Note: the PDK is modified. The flow below ran on IHP SG13G2 with a modified .lib file, in which the cells' delays, pin capacitances and power were randomly rescaled. The results are therefore not those of the original IHP SG13G2. The other PDK files (.lef, .gds, wire RC) are unchanged.

`src/rtl/lcd_link_arbiter.sv`:
```
// lcd_link_arbiter: grants a shared SPI LCD serializer to the cmd or pix channel per transaction; LCD_ARB_RR_EN enables round-robin ties
module lcd_link_arbiter #(
  parameter int GAP_CYCLES = 36,
  parameter int TIMEOUT    = 4096,
  parameter int CNT_W      = 16
) (
  input  logic             CLK,
  input  logic             RESET,
  input  logic             CMD_VALID,
  input  logic [7:0]       CMD_DATA,
  input  logic             CMD_DC,
  input  logic             CMD_LAST,
  output logic             CMD_READY,
  input  logic             PIX_VALID,
  input  logic [7:0]       PIX_DATA,
  input  logic             PIX_LAST,
  output logic             PIX_READY,
  output logic             TX_VALID,
  output logic [7:0]       TX_DATA,
  output logic             TX_DC,
  input  logic             TX_READY,
  input  logic             TX_IDLE,
  output logic             TX_CS_HOLD,
  output logic [1:0]       GRANT,
  output logic             ABORT,
  output logic [CNT_W-1:0] BYTE_CNT
);
  typedef enum logic [1:0] {IDLE, XFER, DRAIN, GAP} state_t;
  state_t state, state_n;
  logic owner;
  logic [31:0] to_cnt, gap_cnt;
  logic xfer, busy, owner_valid, owner_last, accept, timeout_hit, pick_pix;
`ifdef LCD_ARB_RR_EN
  logic rr_ptr;
`endif
  // datapath mux from the owner, handshakes and next state
  always_comb begin
    xfer        = state == XFER;
    busy        = xfer || state == DRAIN;
    owner_valid = owner ? PIX_VALID : CMD_VALID;
    owner_last  = owner ? PIX_LAST : CMD_LAST;
    TX_VALID    = xfer && owner_valid;
    TX_DATA     = owner ? PIX_DATA : CMD_DATA;
    TX_DC       = owner || CMD_DC;
    CMD_READY   = xfer && !owner && TX_READY;
    PIX_READY   = xfer && owner && TX_READY;
    GRANT       = busy ? (owner ? 2'b10 : 2'b01) : 2'b00;
    TX_CS_HOLD  = busy;
    accept      = TX_VALID && TX_READY;
    timeout_hit = TIMEOUT != 0 && xfer && !owner_valid && to_cnt == 32'(TIMEOUT - 1);
`ifdef LCD_ARB_RR_EN
    pick_pix    = PIX_VALID && (!CMD_VALID || rr_ptr);
`else
    pick_pix    = !CMD_VALID;
`endif
    state_n     = (state == IDLE && (CMD_VALID || PIX_VALID)) ? XFER :
                  (xfer && ((accept && owner_last) || timeout_hit)) ? DRAIN :
                  (state == DRAIN && TX_IDLE) ? (GAP_CYCLES != 0 ? GAP : IDLE) :
                  (state == GAP && gap_cnt == 32'(GAP_CYCLES - 1)) ? IDLE : state;
  end
  // state register; reset drops CS immediately with no drain
  always_ff @(posedge CLK or posedge RESET)
    if (RESET) state <= IDLE;
    else state <= state_n;
  // owner latch, byte counter, stall timeout, CS-high gap and abort pulse
  always_ff @(posedge CLK or posedge RESET) begin
    if (RESET) begin
      owner    <= 1'b0;
      BYTE_CNT <= '0;
      to_cnt   <= '0;
      gap_cnt  <= '0;
      ABORT    <= 1'b0;
    end else begin
      ABORT   <= timeout_hit;
      gap_cnt <= state == GAP ? gap_cnt + 1 : '0;
      if (state == IDLE && state_n == XFER) begin
        owner    <= pick_pix;
        BYTE_CNT <= '0;
        to_cnt   <= '0;
      end else if (accept) begin
        if (!(&BYTE_CNT)) BYTE_CNT <= BYTE_CNT + 1'b1;
        to_cnt <= '0;
      end else if (xfer && !owner_valid) begin
        to_cnt <= timeout_hit ? '0 : to_cnt + 1;
      end
    end
  end
`ifdef LCD_ARB_RR_EN
  // favour the channel that did not own the transaction just closed
  always_ff @(posedge CLK or posedge RESET)
    if (RESET) rr_ptr <= 1'b0;
    else if (state == DRAIN && TX_IDLE) rr_ptr <= !owner;
`endif
endmodule

```
`config.mk`:
```
export PLATFORM = ihp-sg13g2
export DESIGN_NAME = lcd_link_arbiter
export DESIGN_NICKNAME = d
export VERILOG_FILES = /design/src/rtl/lcd_link_arbiter.sv
export SDC_FILE = /design/constraint.sdc
export NUM_CORES = 1
export LEC_CHECK = 0
export BUFFER_PORTS_ARGS = -buffer_cell sg13g2_buf_2
export CELL_PAD_IN_SITES_DETAIL_PLACEMENT = 1
export CELL_PAD_IN_SITES_GLOBAL_PLACEMENT = 2
export CORE_ASPECT_RATIO = 0.6
export CORE_MARGIN = 25
export CORE_UTILIZATION = 36
export DETAILED_ROUTE_END_ITERATION = 8
export LIB_FILES = /design/modified/sg13g2_stdcell_typ_1p20V_25C.lib
export PLACE_DENSITY_LB_ADDON = 0.1
export SKIP_CTS_REPAIR_TIMING = 1
export SYNTH_ARGS = -nofsm -noshare
export SYNTH_HDL_FRONTEND = slang
export SYNTH_SLANG_ARGS = --single-unit
```
`constraint.sdc`:
```
create_clock -name CLK -period 2.6 [get_ports CLK]
set_input_delay 0.26 -clock CLK [delete_from_list [all_inputs] [get_ports CLK]]
set_output_delay 0.26 -clock CLK [all_outputs]
set_load 0.03 [all_outputs]
```
`ihp-sg13g2_excerpts/config.mk`:
```
# From ihp-sg13g2/config.mk (excerpt)
# The design's config.mk overrides what is set with ?=.
export DONT_USE_CELLS += \
sg13g2_lgcp_1 \
sg13g2_sighold \
sg13g2_slgcp_1 \
sg13g2_dfrbp_2
export CORE_MARGIN ?= 17.5
export PLACE_DENSITY ?= 0.65
export MIN_ROUTING_LAYER    ?= Metal2
export MAX_ROUTING_LAYER    ?= Metal5
```
`ihp-sg13g2_excerpts/tech.lef`:
```
# From ihp-sg13g2/lef/sg13g2_tech.lef (excerpt)
LAYER Metal2
  TYPE ROUTING ;
  DIRECTION VERTICAL ;
  PITCH 0.48 ;
  WIDTH 0.20 ;
END Metal2
LAYER Metal3
  TYPE ROUTING ;
  DIRECTION HORIZONTAL ;
  PITCH 0.42 ;
  WIDTH 0.20 ;
END Metal3
LAYER Metal4
  TYPE ROUTING ;
  DIRECTION VERTICAL ;
  PITCH 0.48 ;
  WIDTH 0.20 ;
END Metal4
LAYER Metal5
  TYPE ROUTING ;
  DIRECTION HORIZONTAL ;
  PITCH 0.42 ;
  WIDTH 0.20 ;
END Metal5
# From ihp-sg13g2/lef/sg13g2_stdcell.lef (excerpt)
SITE CoreSite
  CLASS CORE ;
  SIZE 0.48 BY 3.78 ;
END CoreSite
```
`ihp-sg13g2_excerpts/setRC.tcl`:
```
# From ihp-sg13g2/setRC.tcl (excerpt)
# Resistance in kohm and capacitance in pF, per um of wire. Final timing uses extracted values instead.
set_layer_rc -layer Metal2 -resistance 2.53519E-03 -capacitance 1.69121E-04
set_layer_rc -layer Metal3 -resistance 1.54329E-03 -capacitance 1.82832E-04
set_layer_rc -layer Metal4 -resistance 6.31424E-04 -capacitance 1.66454E-04
set_layer_rc -layer Metal5 -resistance 6.84051E-04 -capacitance 8.57431E-05
set_wire_rc -signal -resistance 2.07259E-03 -capacitance 1.73072E-04
set_wire_rc -clock -resistance 2.48603E-03 -capacitance 1.44812E-04
```
`ihp-sg13g2_excerpts/modified/cells.lib`:
```
/* Modified .lib (not the original IHP SG13G2 values) */
/* An excerpt, not the whole library; the values are the modified ones that the flow read. Cells:
   for some kinds of gate, the type with the most total area after synthesis (run 1). Some cells of
   the worst setup path after synthesis (run 1) are included. Delay tables are given for some arcs
   of that path, cut to the rows and columns near its slews and loads. The other tables are samples,
   cut to their first index points. Other cells, attributes and tables are omitted. */
/* /design/modified/sg13g2_stdcell_typ_1p20V_25C.lib (modified) */
library (sg13g2_stdcell_typ_1p20V_25C) {
  delay_model : table_lookup;
  capacitive_load_unit (1,pf);
  leakage_power_unit : "1pW";
  time_unit : "1ns";
  voltage_unit : "1V";
  nom_voltage : 1.2;
  power_lut_template (POWER_7x7ds1) {
    variable_1 : input_transition_time;
    variable_2 : total_output_net_capacitance;
  }
  lu_table_template (TIMING_DELAY_7x7ds1) {
    variable_1 : input_net_transition;
    variable_2 : total_output_net_capacitance;
  }
  power_lut_template (passive_POWER_7x1ds1) {
    variable_1 : input_transition_time;
  }
  cell (sg13g2_a21oi_1) {
    area : 9.072;
    cell_leakage_power : 73.2653;
    pin (Y) {
      direction : "output";
      function : "!((A1*A2)+B1)";
      timing () {
        related_pin : "A1";
        timing_sense : negative_unate;
        timing_type : combinational;
        cell_rise (TIMING_DELAY_7x7ds1) {
          index_1 ("0.0186, 0.0966");
          index_2 ("0.001, 0.0234, 0.039");
          values ( \
            "0.0473793, 0.18049, 0.271423", \
            "0.0733743, 0.213274, 0.304635" \
          );
        }
      }
    }
    pin (A1) {
      direction : "input";
      capacitance : 0.00355643;
    }
    pin (A2) {
      direction : "input";
      capacitance : 0.0035984;
    }
    pin (B1) {
      direction : "input";
      capacitance : 0.00339638;
    }
  }
  cell (sg13g2_and2_1) {
    area : 9.072;
    cell_leakage_power : 46.7874;
    pin (X) {
      direction : "output";
      function : "(A*B)";
      timing () {
        related_pin : "B";
        timing_sense : positive_unate;
        timing_type : combinational;
        cell_fall (TIMING_DELAY_7x7ds1) {
          index_1 ("0.0186, 0.0966, 0.174");
          index_2 ("0.001, 0.0234, 0.039");
          values ( \
            "0.0503847, 0.0967313, 0.125475", \
            "0.07984, 0.127114, 0.155975", \
            "0.0991068, 0.147486, 0.176446" \
          );
        }
      }
    }
    pin (A) {
      direction : "input";
      capacitance : 0.00231373;
    }
    pin (B) {
      direction : "input";
      capacitance : 0.00230787;
    }
  }
  cell (sg13g2_buf_1) {
    area : 7.2576;
    cell_leakage_power : 47.4363;
    pin (X) {
      direction : "output";
      function : "A";
    }
    pin (A) {
      direction : "input";
      capacitance : 0.00278397;
    }
  }
  cell (sg13g2_buf_4) {
    area : 14.5152;
    pin (X) {
      direction : "output";
      function : "A";
      timing () {
        related_pin : "A";
        timing_sense : positive_unate;
        timing_type : combinational;
        cell_rise (TIMING_DELAY_7x7ds1) {
          index_1 ("0.0186, 0.0966");
          index_2 ("0.001, 0.0936, 0.156");
          values ( \
            "0.0977905, 0.202131, 0.262882", \
            "0.155336, 0.261309, 0.321743" \
          );
        }
      }
    }
    pin (A) {
      direction : "input";
      capacitance : 0.00455364;
    }
  }
  cell (sg13g2_dfrbpq_1) {
    area : 48.9888;
    cell_leakage_power : 183.786;
    pin (Q) {
      direction : "output";
      function : "IQ";
      timing () {
        related_pin : "CLK";
        timing_sense : non_unate;
        timing_type : rising_edge;
        cell_rise (TIMING_DELAY_7x7ds1) {
          index_1 ("0.0186, 0.0966, 0.174");
          index_2 ("0.039, 0.0648");
          values ( \
            "0.246331, 0.31317", \
            "0.281915, 0.348421", \
            "0.305664, 0.37216" \
          );
        }
      }
    }
    pin (CLK) {
      direction : "input";
      capacitance : 0.00326822;
      internal_power () {
        rise_power (passive_POWER_7x1ds1) {
          index_1 ("0.0186, 0.0966, 0.174");
          values ( \
            "0.00607574, 0.00586328, 0.00587779" \
          );
        }
      }
    }
    pin (D) {
      direction : "input";
      capacitance : 0.00167515;
    }
    pin (RESET_B) {
      direction : "input";
      capacitance : 0.00600226;
    }
    ff (IQ,IQN) {
      clear : "RESET_B'";
      clocked_on : "CLK";
      next_state : "D";
    }
  }
  cell (sg13g2_inv_1) {
    area : 5.4432;
    cell_leakage_power : 26.4613;
    pin (Y) {
      direction : "output";
      function : "!(A)";
      timing () {
        related_pin : "A";
        timing_sense : negative_unate;
        timing_type : combinational;
        cell_rise (TIMING_DELAY_7x7ds1) {
          index_1 ("0.0186, 0.0966, 0.174");
          index_2 ("0.001, 0.0234, 0.039");
          values ( \
            "0.0283793, 0.117158, 0.176829", \
            "0.0549701, 0.175783, 0.237832", \
            "0.0682538, 0.222221, 0.291507" \
          );
        }
      }
    }
    pin (A) {
      direction : "input";
      capacitance : 0.00318287;
    }
  }
  cell (sg13g2_mux2_1) {
    area : 18.144;
    cell_leakage_power : 88.682;
    pin (X) {
      direction : "output";
      function : "(!S*A0)+(S*A1)";
      timing () {
        related_pin : "A0";
        timing_sense : positive_unate;
        timing_type : combinational;
        cell_rise (TIMING_DELAY_7x7ds1) {
          index_1 ("0.0186, 0.0966, 0.174");
          index_2 ("0.001, 0.0234, 0.039");
          values ( \
            "0.0777625, 0.147273, 0.190965", \
            "0.112718, 0.182556, 0.226343", \
            "0.136505, 0.207222, 0.25115" \
          );
        }
      }
    }
    pin (A0) {
      direction : "input";
      capacitance : 0.00358691;
    }
    pin (A1) {
      direction : "input";
      capacitance : 0.00372115;
    }
    pin (S) {
      direction : "input";
      capacitance : 0.0065149;
    }
  }
  cell (sg13g2_nand3_1) {
    area : 9.072;
    cell_leakage_power : 39.2332;
    pin (Y) {
      direction : "output";
      function : "!(A*B*C)";
    }
    pin (A) {
      direction : "input";
      capacitance : 0.00293737;
    }
    pin (B) {
      direction : "input";
      capacitance : 0.00306968;
    }
    pin (C) {
      direction : "input";
      capacitance : 0.00303875;
    }
  }
  cell (sg13g2_nand4_1) {
    area : 10.8864;
    pin (Y) {
      direction : "output";
      function : "!(A*B*C*D)";
      timing () {
        related_pin : "C";
        timing_sense : negative_unate;
        timing_type : combinational;
        cell_fall (TIMING_DELAY_7x7ds1) {
          index_1 ("0.0186, 0.0966, 0.174");
          index_2 ("0.001, 0.0234");
          values ( \
            "0.0776059, 0.251972", \
            "0.102743, 0.28136", \
            "0.120308, 0.306907" \
          );
        }
      }
    }
    pin (A) {
      direction : "input";
      capacitance : 0.00292845;
    }
    pin (B) {
      direction : "input";
      capacitance : 0.00307055;
    }
    pin (C) {
      direction : "input";
      capacitance : 0.00308965;
    }
    pin (D) {
      direction : "input";
      capacitance : 0.00305933;
    }
  }
  cell (sg13g2_nor2_1) {
    area : 7.2576;
    cell_leakage_power : 28.194;
    pin (Y) {
      direction : "output";
      function : "!(A+B)";
      timing () {
        related_pin : "A";
        timing_sense : negative_unate;
        timing_type : combinational;
        cell_rise (TIMING_DELAY_7x7ds1) {
          index_1 ("0.0186, 0.0966");
          index_2 ("0.001, 0.0234, 0.039");
          values ( \
            "0.04027, 0.166, 0.252188", \
            "0.0629862, 0.195878, 0.282356" \
          );
        }
      }
      internal_power () {
        related_pin : "B";
        rise_power (POWER_7x7ds1) {
          index_1 ("0.0186, 0.0966");
          index_2 ("0.001, 0.0234, 0.039");
          values ( \
            "0.00120234, 0.00142722, 0.00142857", \
            "0.00115744, 0.00129088, 0.00131" \
          );
        }
      }
    }
    pin (A) {
      direction : "input";
      capacitance : 0.00288865;
    }
    pin (B) {
      direction : "input";
      capacitance : 0.00277311;
    }
  }
  cell (sg13g2_o21ai_1) {
    area : 9.072;
    cell_leakage_power : 87.3816;
    pin (Y) {
      direction : "output";
      function : "!((A1+A2)*B1)";
      timing () {
        related_pin : "A2";
        timing_sense : negative_unate;
        timing_type : combinational;
        cell_rise (TIMING_DELAY_7x7ds1) {
          index_1 ("0.0186, 0.0966, 0.174");
          index_2 ("0.001, 0.0234");
          values ( \
            "0.0678412, 0.250982", \
            "0.101961, 0.292311", \
            "0.125909, 0.332682" \
          );
        }
      }
    }
    pin (A1) {
      direction : "input";
      capacitance : 0.00404586;
    }
    pin (A2) {
      direction : "input";
      capacitance : 0.00400872;
    }
    pin (B1) {
      direction : "input";
      capacitance : 0.00385156;
    }
  }
  cell (sg13g2_or2_1) {
    area : 9.072;
    cell_leakage_power : 54.0006;
    pin (X) {
      direction : "output";
      function : "(A+B)";
    }
    pin (A) {
      direction : "input";
      capacitance : 0.00214781;
    }
    pin (B) {
      direction : "input";
      capacitance : 0.00199849;
    }
  }
  cell (sg13g2_or3_1) {
    area : 12.7008;
    pin (X) {
      direction : "output";
      function : "(A+B+C)";
      timing () {
        related_pin : "A";
        timing_sense : positive_unate;
        timing_type : combinational;
        cell_fall (TIMING_DELAY_7x7ds1) {
          index_1 ("0.174, 0.3294");
          index_2 ("0.001, 0.0234");
          values ( \
            "0.162733, 0.232149", \
            "0.188026, 0.260376" \
          );
        }
      }
    }
    pin (A) {
      direction : "input";
      capacitance : 0.00225698;
    }
    pin (B) {
      direction : "input";
      capacitance : 0.00219904;
    }
    pin (C) {
      direction : "input";
      capacitance : 0.00209068;
    }
  }
  cell (sg13g2_xor2_1) {
    area : 14.5152;
    cell_leakage_power : 64.686;
    pin (X) {
      direction : "output";
      function : "(A^B)";
      timing () {
        related_pin : "A";
        timing_sense : non_unate;
        timing_type : combinational;
        cell_rise (TIMING_DELAY_7x7ds1) {
          index_1 ("0.0186, 0.0966");
          index_2 ("0.001, 0.0234");
          values ( \
            "0.04933, 0.16016", \
            "0.0733653, 0.187964" \
          );
        }
      }
      internal_power () {
        related_pin : "B";
        rise_power (POWER_7x7ds1) {
          index_1 ("0.0186, 0.0966, 0.174");
          index_2 ("0.001, 0.0234, 0.039");
          values ( \
            "0.00445293, 0.00419055, 0.0040549", \
            "0.00401624, 0.00398145, 0.00389381", \
            "0.0039187, 0.00393197, 0.00386765" \
          );
        }
      }
    }
    pin (A) {
      direction : "input";
      capacitance : 0.00649216;
    }
    pin (B) {
      direction : "input";
      capacitance : 0.00580324;
    }
  }
}
```
# results with the modified .lib
== The excerpt's cells in the synthesized netlist (run 1) ==
Instances and area
  dfrbpq_1: count 84, total area 4115.1 µm²
  nor2_1: count 73, total area 529.8 µm²
  xor2_1: count 28, total area 406.4 µm²
  nand3_1: count 38, total area 344.7 µm²
  mux2_1: count 18, total area 326.6 µm²
  nand4_1: count 23, total area 250.4 µm²
  and2_1: count 22, total area 199.6 µm²
  buf_1: count 20, total area 145.2 µm²
  a21oi_1: count 15, total area 136.1 µm²
  o21ai_1: count 14, total area 127.0 µm²
  inv_1: count 22, total area 119.8 µm²
  or2_1: count 10, total area 90.7 µm²
  buf_4: count 5, total area 72.6 µm²
  or3_1: count 4, total area 50.8 µm²
  types not in the excerpt (19): count 136, total area 1589.3 µm²
  total: count 512, total area 8503.9 µm²

== Worst setup path after synthesis (run 1), arc by arc ==
Ideal clock, no wire load.
Launch
  kind: register to register
  clock arrival at the launching flip-flop: 0.0000 ns
Arc by arc
  dfrbpq_1: arc CLK->Q, transitions rise->rise, input transition 0.0000 ns, fanout 4, load 0.0420 pF, arc delay 0.2457 ns
  and4_1: arc B->X, transitions rise->rise, input transition 0.1653 ns, fanout 1, load 0.0048 pF, arc delay 0.1575 ns
  buf_4: arc A->X, transitions rise->rise, input transition 0.0392 ns, fanout 6, load 0.0190 pF, arc delay 0.1334 ns
  nand4_1: arc C->Y, transitions rise->fall, input transition 0.0511 ns, fanout 4, load 0.0139 pF, arc delay 0.1894 ns
  or3_1: arc A->X, transitions fall->fall, input transition 0.1942 ns, fanout 1, load 0.0044 pF, arc delay 0.1765 ns
  buf_4: arc A->X, transitions fall->fall, input transition 0.0364 ns, fanout 8, load 0.0251 pF, arc delay 0.1210 ns
  and2_1: arc B->X, transitions fall->fall, input transition 0.0475 ns, fanout 1, load 0.0032 pF, arc delay 0.0658 ns
  buf_2: arc A->X, transitions fall->fall, input transition 0.0184 ns, fanout 5, load 0.0178 pF, arc delay 0.1153 ns
  o21ai_1: arc A2->Y, transitions fall->rise, input transition 0.0553 ns, fanout 1, load 0.0017 pF, arc delay 0.0894 ns
End of the path
  arrival: 1.2940 ns
  data required time: 2.4777 ns
  slack: 1.1837 ns

# results with the modified .lib
==> metrics.md, run 1 <==
| Metric | Value |
|---|---|
| Share of the synthesized area in the top cell type | between 40% and 50% |
| Clock transition at the registers of the reported paths | ~50 ps |
| Net switching fraction of the power | a little under a third |
| Clock tree from TritonCTS | built |
| Layout-stage area growth over the synthesis result | 15.2% |
| Htree depth | 4 |
| Area of the core | approximately 23,000 sq um |
| Achievable clock frequency | approximately 0.55 GHz |
| Setup-failing EPs final | 0 |
| Number of vias in the routed layout | 3,775 |
| Nets | 614 |
| Register area share after synthesis | roughly half |
| Internal power consumption | between 2 and 2.5 mW |
| Kind of critical path | in2reg |
| P_sw | roughly 1 mW |
| Clock latency reported for the late side of the worst-skew pair | between 400 and 500 ps |
| Total number of clock tree sinks | 84 |
| Endpoint required time on the critical path | around 3000 ps |
| Number of design rule violations left after detail routing | 0 |
| Worst IR drop on VDD | approximately 0.0027 V |
| Number of diodes | 0 |
| Pins over their fanout limit | 1 |
| Status | finished, violations left |
| Clock skew after layout | between 6 and 7 ps |
| Buffer levels on the longest clock path | 2 |
| Sequential fraction of design power | between 30% and 40% |
| Unrepaired setup endpoints after global routing | false |
| TritonCTS buffer count | 17 |
| Number of tap instances | 0 |
| Total instance count after detailed placement | approximately 570 |
| Total negative slack for setup checks | 0 ps |
| Failing checks | fanout limit |
| Total count of hold-check failures in the final report | 0 |
| Synthesis-stage register bit count | 84 |
| Initial antenna violation count | 0 |
| Post-synth top area cell | dfrbpq_1 |
| Crit share post-route | between 70 and 80% |
| I/O pins | 57 |
| Largest net degree at the start of global routing | 17 |
| Yosys cell types | 33 |
| Critical path arrival | around 2200 ps |
| Headroom to the max-slew limit | 80.3% |
| Cell row count | 31 |
| Post-route non-filler standard cell count | about 600 |
| Commonest cells after routing, fill and taps aside | dfrbpq_1 (84), nor2_1 (73), buf_2 (70), nand3_1 (38), buf_1 (33) |
| Global Route Usage Sum | under 10% |
| Floorplan die width | approximately 250 um |
| Critical path launch point type | primary input |
| Area of the die | approximately 42,000 sq um |
| Place WS | between 800 and 900 ps |
| Synthesized area per cell | ~17 sq um |
| Share of final-layout standard cells stronger than drive strength 1 | between 10% and 20% |
| Routed via count divided by cell count | approximately 6.3 |
| Pre-Repair DR Iteration Count | 4 |
| Total power divided by cell area | 332 nW/um^2 |
| Max-slew violation total from the final report | 0 |
| Cell count after synthesis | between 500 and 600 |
| Count of port buffers added during placement | between 50 and 60 |
| Final critical-path required period | approximately 1800 ps |
| Largest cells by area after synthesis | dfrbpq_1 (48%), nor2_1 (6.2%), xor2_1 (4.8%) |
| Measured slew at the worst slew-check pin | slightly below 500 ps |
| Vias in the first global route | approximately 4,300 |
| Fraction of power consumed by combinational cells | about 18% |
| WL final | 17,800 um |
| Leakage power of the design | 399 nW |
| Die outline height | about 170 um |
| GRT overflow | 0 |
| Post-DP HPWL | roughly 14,000 um |
| Relative contribution of the clock network to total power | a little under half |
| Nets in the synthesized netlist | between 500 and 600 |
| Weighted congestion at the end of routability-driven global placement | approximately 0.57 |
| First-pass GRT wire length | 28,700 um |
| Element type at the critical path end | flop |
| Remaining antenna violation count after routing | 0 |
| Drt wl/cell | 29.7 um |
| Path category of the worst min-delay check | in2reg |
| Total standard cell area after synthesis | between 8000 and 9000 sq um |
| CP max FO | 8 |
| Most common library cell in the layout ignoring fill and taps | dfrbpq_1 |
| Effective utilization at floorplan | between 30 and 40% |
| Detailed router's first-iteration violation count | roughly 150 |
| Synth Warn # | 1 |
| # Max-Cap Violations | 0 |
| Clk root buf | buf_8 |
| Fin worst setup slack | between 700 and 800 ps |
cell type report:
cell class | count | area [sq um]
fill | 1580 | 13400
sequential | 84 | 4120
multi-input combinational | 372 | 3920
clock buffer | 29 | 858
timing repair buffer | 92 | 782
inverter | 22 | 122
layer usage:
layer   global-route usage (%)  vias to the layer above  wire length, um
Metal5                       0                        -                0
Metal4                       0                        0               99
Metal3                    10.6                       21             9120
Metal2                    13.1                     1773             8590
Metal1                       -                     1981                -
Yosys cell counts (all sizes together):
cell	count
dfrbpq	84
nor2	75
nand3	38
buf	34
xor2	28
nand2	27
nand4	23
xnor2	23
and2	22
inv	22
nor4	22
mux2	19
a21oi	15
o21ai	14
nor3	11
or2	10
and4	9
nand2b	7
a21o	6
and3	6
a22oi	4
nor2b	4
or3	4
or4	4
a221oi	1
flip-flops by register name (all words and copies together) (netlist names):
name	count
owner	1
ABORT	1
to_cnt	32
state	2
gap_cnt	32
BYTE_CNT	16
critical path, stage by stage:
cell and delay [ps]:
dlygate4sd3_1 500, buf_2 150, mux2_2 170, a22oi_1 190, o21ai_1 240, buf_1 300, nand4_1 200, mux2_1 170
power by group through the flow:
stage          registers [mW]  clock network [mW]  logic, mW
6_report                 1.19                1.49      0.570
5_1_grt                  1.21                1.57      0.644
4_1_cts                  1.19                1.52      0.581
3_5_place_dp             1.21                   0      0.576
3_3_place_gp             1.20                   0      0.569
2_1_floorplan            1.19                   0      0.397
path summary, 6_finish.rpt:
path	startpoint	to	slack (ps)	cells past startpoint
min reg2reg	gap_cnt[0]	gap_cnt[0]	290	1
max in group asynchronous	RESET	ABORT	1660	4
max reg2reg	to_cnt[2]	to_cnt[29]	830	6
min	PIX_VALID	owner	50	3
min in group asynchronous	RESET	BYTE_CNT[4]	80	2
max	CMD_VALID	to_cnt[17]	770	8
metrics by stage:
step | hold slack (ps) | cell area [sq um] | total power [mW] | utilization [%]
3_5_place_dp | 274 | 8920 | 1.78 | 38.5
6_report | 52.4 | 9800 | 3.25 | 42.3
4_1_cts | -29.8 | 9780 | 3.29 | 42.2
2_1_floorplan | 252 | 8510 | 1.59 | -
5_1_grt | 28.4 | 9800 | 3.42 | 42.3
3_3_place_gp | 266 | 8920 | 1.77 | 38.5
cell families (layout without fill, tap and decap cells):
kind of cell,Yosys count,count (layout),share of synthesized area [%]
mux,19,19,4.08
xor+xnor,51,51,8.71
compound gates,40,40,4.67
simple gates,262,262,28.6
buf+inv,56,143,5.53
flops,84,84,48.4
No activity file was read; power rests on OpenSTA's default activity.
==> run 2: changes to the inputs <==
Clock period 2.6 ns to 1.5 ns, I/O delays scaled along.
# results with the modified .lib
==> run 2 against run 1 <==
Clock-buffer cell count unchanged; setup slack got worse by 750 ps; die area unchanged; sequential power increased by 72%; non-clock buffer count increased by 36; clock power increased by 71%; critical path type is now reg2reg; core utilization increased by 2.3 points; the flow still finishes with violations (fanout limit); worst hold slack improved by 5.5 ps; largest power group unchanged; highest routed layer unchanged; flip-flop and latch count unchanged.
==> metrics.md, run 2 (same netlist as run 1, synthesis figures left out) <==
| Metric | Value |
|---|---|
| Endpoint required time on the critical path | between 1500 and 2000 ps |
| Share of final-layout standard cells stronger than drive strength 1 | 19.2% |
| Path category of the worst min-delay check | in2reg |
| Post-DP HPWL | between 10,000 and 15,000 um |
| Number of design rule violations left after detail routing | 0 |
| Post-Route Utilization | 44.6% |
| Cell row count | 31 |
| Clock transition at the registers of the reported paths | around 50 ps |
| Achievable clock frequency | 0.676 GHz |
| Critical path launch point type | flop |
| Fin worst setup slack | between 15 and 20 ps |
| Cells traversed along the worst timing path | mux2_2 -> nor4_2 -> buf_8 -> buf_16 -> nand4_1 -> xor2_1 -> nor2_1 |
| Unrepaired setup endpoints after global routing | true |
| Max-slew violation total from the final report | 0 |
| Weighted congestion at the end of routability-driven global placement | about 0.57 |
| Count of port buffers added during placement | 56 |
| Metal3 wire length | 9060 um |
| Register-to-register setup slack | about 20 ps |
| Clk root buf | buf_8 |
| Routed via count divided by cell count | about 6.1 |
| Effective utilization at floorplan | a little under two fifths |
| TritonCTS buffer count | 17 |
| Final critical-path required period | approximately 1500 ps |
| Detailed router's first-iteration violation count | 116 |
| Layout-stage area growth over the synthesis result | 21.4% |
| Total count of hold-check failures in the final report | 0 |
| Leakage power of the design | slightly below 400 nW |
| Kind of critical path | reg2reg |
| Measured slew at the worst slew-check pin | 375 ps |
| Initial antenna violation count | 0 |
| Pre-Repair DR Iteration Count | 4 |
| Die outline height | approximately 170 um |
| Area of the die | 42,000 sq um |
| Hold Worst Slack | between 50 and 60 ps |
| Remaining antenna violation count after routing | 0 |
| Clock skew after layout | 7.17 ps |
| Largest net degree at the start of global routing | 17 |
| Clock tree from TritonCTS | built |
| Crit share post-route | 98.7% |
| Place WS | 20.5 ps |
| WL final | 17,700 um |
| Buf/Inv on CP | 2 |
| Buffer levels on the longest clock path | 2 |
| Global Route Usage Sum | 5.79% |
| Status | finished, violations left |
| I/O pins | 57 |
| Number of tap instances | 0 |
| Number of diodes | 0 |
| Number of vias in the routed layout | around 3,900 |
| Total number of clock tree sinks | 84 |
| CP max FO | 8 |
| Htree depth | 4 |
| Area of the core | about 23,000 sq um |
| Max stage delay on crit path | approximately 320 ps |
| Biggest registers after layout | gap_cnt (32), to_cnt (32), BYTE_CNT (16) |
| Total instance count after detailed placement | around 590 |
| Most common library cell in the layout ignoring fill and taps | dfrbpq_1 |
| Failing checks | fanout limit |
| Total power divided by cell area | 559 nW/um^2 |
| GRT overflow | 0 |
| Max stage delay cell, worst path | nor4_2 |
| First-pass GRT wire length | roughly 28,000 um |
| Commonest cells after routing, fill and taps aside | dfrbpq_1 (81), buf_2 (75), nor2_1 (73), buf_1 (46), nand3_1 (38) |
| Setup-failing EPs final | 0 |
| Family of cells with the greatest summed delay on the critical path | simple AND/OR/NAND/NOR gates |
| Vias in the first global route | approximately 4,300 |
| # Max-Cap Violations | 0 |
| Floorplan die width | around 250 um |
| Detail Route Metal4 WL | between 100 and 150 um |
| Element type at the critical path end | flop |
| Drt wl/cell | 27.8 um |
| Headroom to the max-slew limit | 85.0% |
| Sum of routed wire segments on Metal2 | ~8500 um |
| Post-route non-filler standard cell count | approximately 640 |
| Nets | 650 |
| Clock latency reported for the late side of the worst-skew pair | roughly 470 ps |
| Worst IR drop on VDD | 0.0107 V |
| Critical path arrival | about 1800 ps |
| Pins over their fanout limit | 1 |
==> run 2: cell types whose count changed in the layout (fill, tap and decap cells not counted), moves of 3 or more <==
| cell | before | now |
|---|---|---|
| buf_1 | 33 | 46 |
| buf_2 | 70 | 75 |
| buf_4 | 0 | 6 |
| buf_8 | 1 | 9 |
| dfrbpq_1 | 84 | 81 |
| dfrbpq_2 | 0 | 3 |
| dlygate4sd3_1 | 1 | 4 |
==> run 2: cell type report <==
| type | instances | area, sq um |
|---|---|---|
| Inverter | 22 | 125 |
| Multi-Input combinational cell | 372 | 3930 |
| Timing Repair Buffer | 128 | 1290 |
| Sequential cell | 84 | 4120 |
| Fill cell | 1581 | 12800 |
| Clock buffer | 29 | 858 |
==> run 2: tightest hold or removal path: stages <==
cell and delay [ps]:
buf_2 70, a21oi_1 70, nor2_1 50, or2_1 70, o21ai_1 70
==> run 2: metrics by stage <==
stage / area [sq um] / TNS (ps) / power (mW)
floorplan: 8510 / 0 / 2.75
global placement: 9220 / 0 / 3.12
detailed placement: 9220 / 0 / 3.15
CTS: 10100 / -2720 / 5.74
global route: 10300 / -390 / 6.10
finish: 10300 / 0 / 5.77
==> run 2: power by group <==
group	switching, mW	internal (mW)
Sequential	0.185	1.87
Clock	0.846	1.70
Combinational	0.734	0.438
==> run 2: path summary, 6_finish.rpt <==
kind	startpoint	to	depth (start not counted)
setup / recovery	owner	to_cnt[14]	7
hold / removal	PIX_LAST	state[0]	5
setup reg to reg	owner	to_cnt[14]	7
hold reg to reg	gap_cnt[0]	gap_cnt[0]	1
max in group asynchronous	RESET	BYTE_CNT[14]	5
min in group asynchronous	RESET	to_cnt[1]	3
==> run 2: layer usage <==
metal   vias up  part of all wire (%)  track usage [%]
Metal1     2065                     -                -
Metal2     1773                    48             12.4
Metal3       20                    51             10.9
Metal4        0                  0.67                0
Metal5        -                     0                0
==> run 3: changes to the inputs <==
Settings changed: GPL_ROUTABILITY_DRIVEN set to 1, SETUP_SLACK_MARGIN set to 0.4.
# results with the modified .lib
==> run 3 against run 2 <==
Fmax up 3.6%; critical path depth down 3; setup slack improved by 52 ps; non-clock buffer count is 19 higher; largest power group unchanged; the flow still finishes with violations (fanout limit); highest routed layer unchanged; sequential share of layout area decreased by 2.1 points; critical endpoint is now CMD_READY; global-route usage grew 0.32 points; die area is the same.
==> metrics.md, run 3 (same netlist as run 1, synthesis figures left out) <==
| Metric | Value |
|---|---|
| Drt wl/cell | ~30 um |
| Number of diodes | 0 |
| Pins over their fanout limit | 1 |
| Status | finished, violations left |
| Count of port buffers added during placement | 56 |
| Setup-failing EPs final | 0 |
| Crit share post-route | between 90% and 100% |
| Detailed router's first-iteration violation count | about 200 |
| Critical path launch point type | flop |
| Number of vias in the routed layout | 3,947 |
| Global Route Usage Sum | between 6 and 7% |
| Vias in the first global route | approximately 4,300 |
| Total negative slack for setup checks | 0 ps |
| Weighted congestion at the end of routability-driven global placement | 0.586 |
| Remaining antenna violation count after routing | 0 |
| Die outline height | roughly 170 um |
| Cell row count | 31 |
| Headroom to the max-slew limit | 85.7% |
| Endpoint required time on the critical path | between 1000 and 1500 ps |
| Largest net degree at the start of global routing | 17 |
| Area of the core | roughly 23,000 sq um |
| Routed via count divided by cell count | approximately 6.0 |
| Fin worst setup slack | between 70 and 80 ps |
| Total power divided by cell area | about 540 nW/um^2 |
| Effective utilization at floorplan | 36.7% |
| Post-DP HPWL | 14,400 um |
| # Max-Cap Violations | 0 |
| Initial antenna violation count | 0 |
| Pre-Repair DR Iteration Count | 4 |
| Htree depth | 4 |
| Achievable clock frequency | roughly 0.7 GHz |
| Path category of the worst min-delay check | in2reg |
| Clk root buf | buf_8 |
| Number of tap instances | 0 |
| Failing checks | fanout limit |
| Area of the die | between 40,000 and 50,000 sq um |
| Most common library cell in the layout ignoring fill and taps | buf_2 |
| Place WS | 6.52 ps |
| Worst IR drop on VDD | 0.00731 V |
| First-pass GRT wire length | just under 30,000 um |
| Measured slew at the worst slew-check pin | 359 ps |
| Critical path arrival | around 1300 ps |
| Commonest cells after routing, fill and taps aside | buf_2 (75), nor2_1 (61), dfrbpq_1 (56), buf_1 (51), nand3_1 (38) |
| Kind of critical path | reg2out |
| Biggest registers after layout | gap_cnt (32), to_cnt (32), BYTE_CNT (16) |
| Final critical-path required period | around 1400 ps |
| Max-slew violation total from the final report | 0 |
| CP max FO | 5 |
| Clock transition at the registers of the reported paths | around 50 ps |
| Number of design rule violations left after detail routing | 0 |
| Total count of hold-check failures in the final report | 0 |
| Cell Area, Placed | 9150 sq um |
| TritonCTS buffer count | 17 |
| Floorplan die width | about 250 um |
| Finished Cell Area | about 11,000 sq um |
| Layout-stage area growth over the synthesis result | 29.7% |
| Clock tree from TritonCTS | built |
| Share of final-layout standard cells stronger than drive strength 1 | just over 30% |
| Buffer levels on the longest clock path | 2 |
| Clock skew after layout | just over 6 ps |
| Total number of clock tree sinks | between 80 and 90 |
| WL final | roughly 20,000 um |
| Nets | about 670 |
| Unrepaired setup endpoints after global routing | true |
| I/O pins | 57 |
| Leakage power of the design | about 370 nW |
| Clock latency reported for the late side of the worst-skew pair | around 480 ps |
| GRT overflow | 0 |
| Element type at the critical path end | primary output |
==> run 3: where the power goes <==
part	internal (mW)	switching [mW]
combinational	0.514	0.795
sequential	1.89	0.188
clock	1.71	0.868
total	4.12	1.85
==> run 3: through the flow <==
step / power, mW / util, % / instances / hold slack (ps)
final: 5.97 / 47.6 / 656 / 32.8
after global routing: 6.29 / 47.6 / 656 / 19.4
after CTS: 5.78 / 43.3 / 614 / -139
after detailed placement: 3.15 / 39.5 / 583 / 252
after global placement: 3.12 / 39.5 / 583 / 244
after floorplan: 2.79 / - / 512 / 221
==> run 3: path summary, 6_finish.rpt <==
check | startpoint | to | slack (ps) | depth (start not counted)
setup / recovery | state[1] | CMD_READY | 70 | 4
hold / removal | TX_READY | BYTE_CNT[4] | 30 | 4
setup reg to reg | owner | BYTE_CNT[13] | 90 | 6
hold reg to reg | to_cnt[0] | to_cnt[0] | 290 | 1
max in group asynchronous | RESET | ABORT | 910 | 3
min in group asynchronous | RESET | gap_cnt[6] | 90 | 3
==> run 3: layout make-up <==
cell class,instances,area [sq um]
Sequential cell,84,4170
Inverter,22,125
Timing Repair Buffer,147,1730
Multi-Input combinational cell,372,4140
Clock buffer,31,873
Fill cell,1541,12100
==> run 3: critical path, stage by stage (launching register included) <==
cell	delay (ps)
dfrbpq_2	200
nand2b_2	150
buf_8	150
nor3_2	130
buf_8	160
==> run 3: per-layer routing <==
metal | track usage (%) | vias up | wire length [um]
Metal1 | - | 2096 | -
Metal2 | 13.3 | 1833 | 9650
Metal3 | 11.3 | 18 | 9880
Metal4 | 0 | 0 | 63
Metal5 | 0 | - | 0
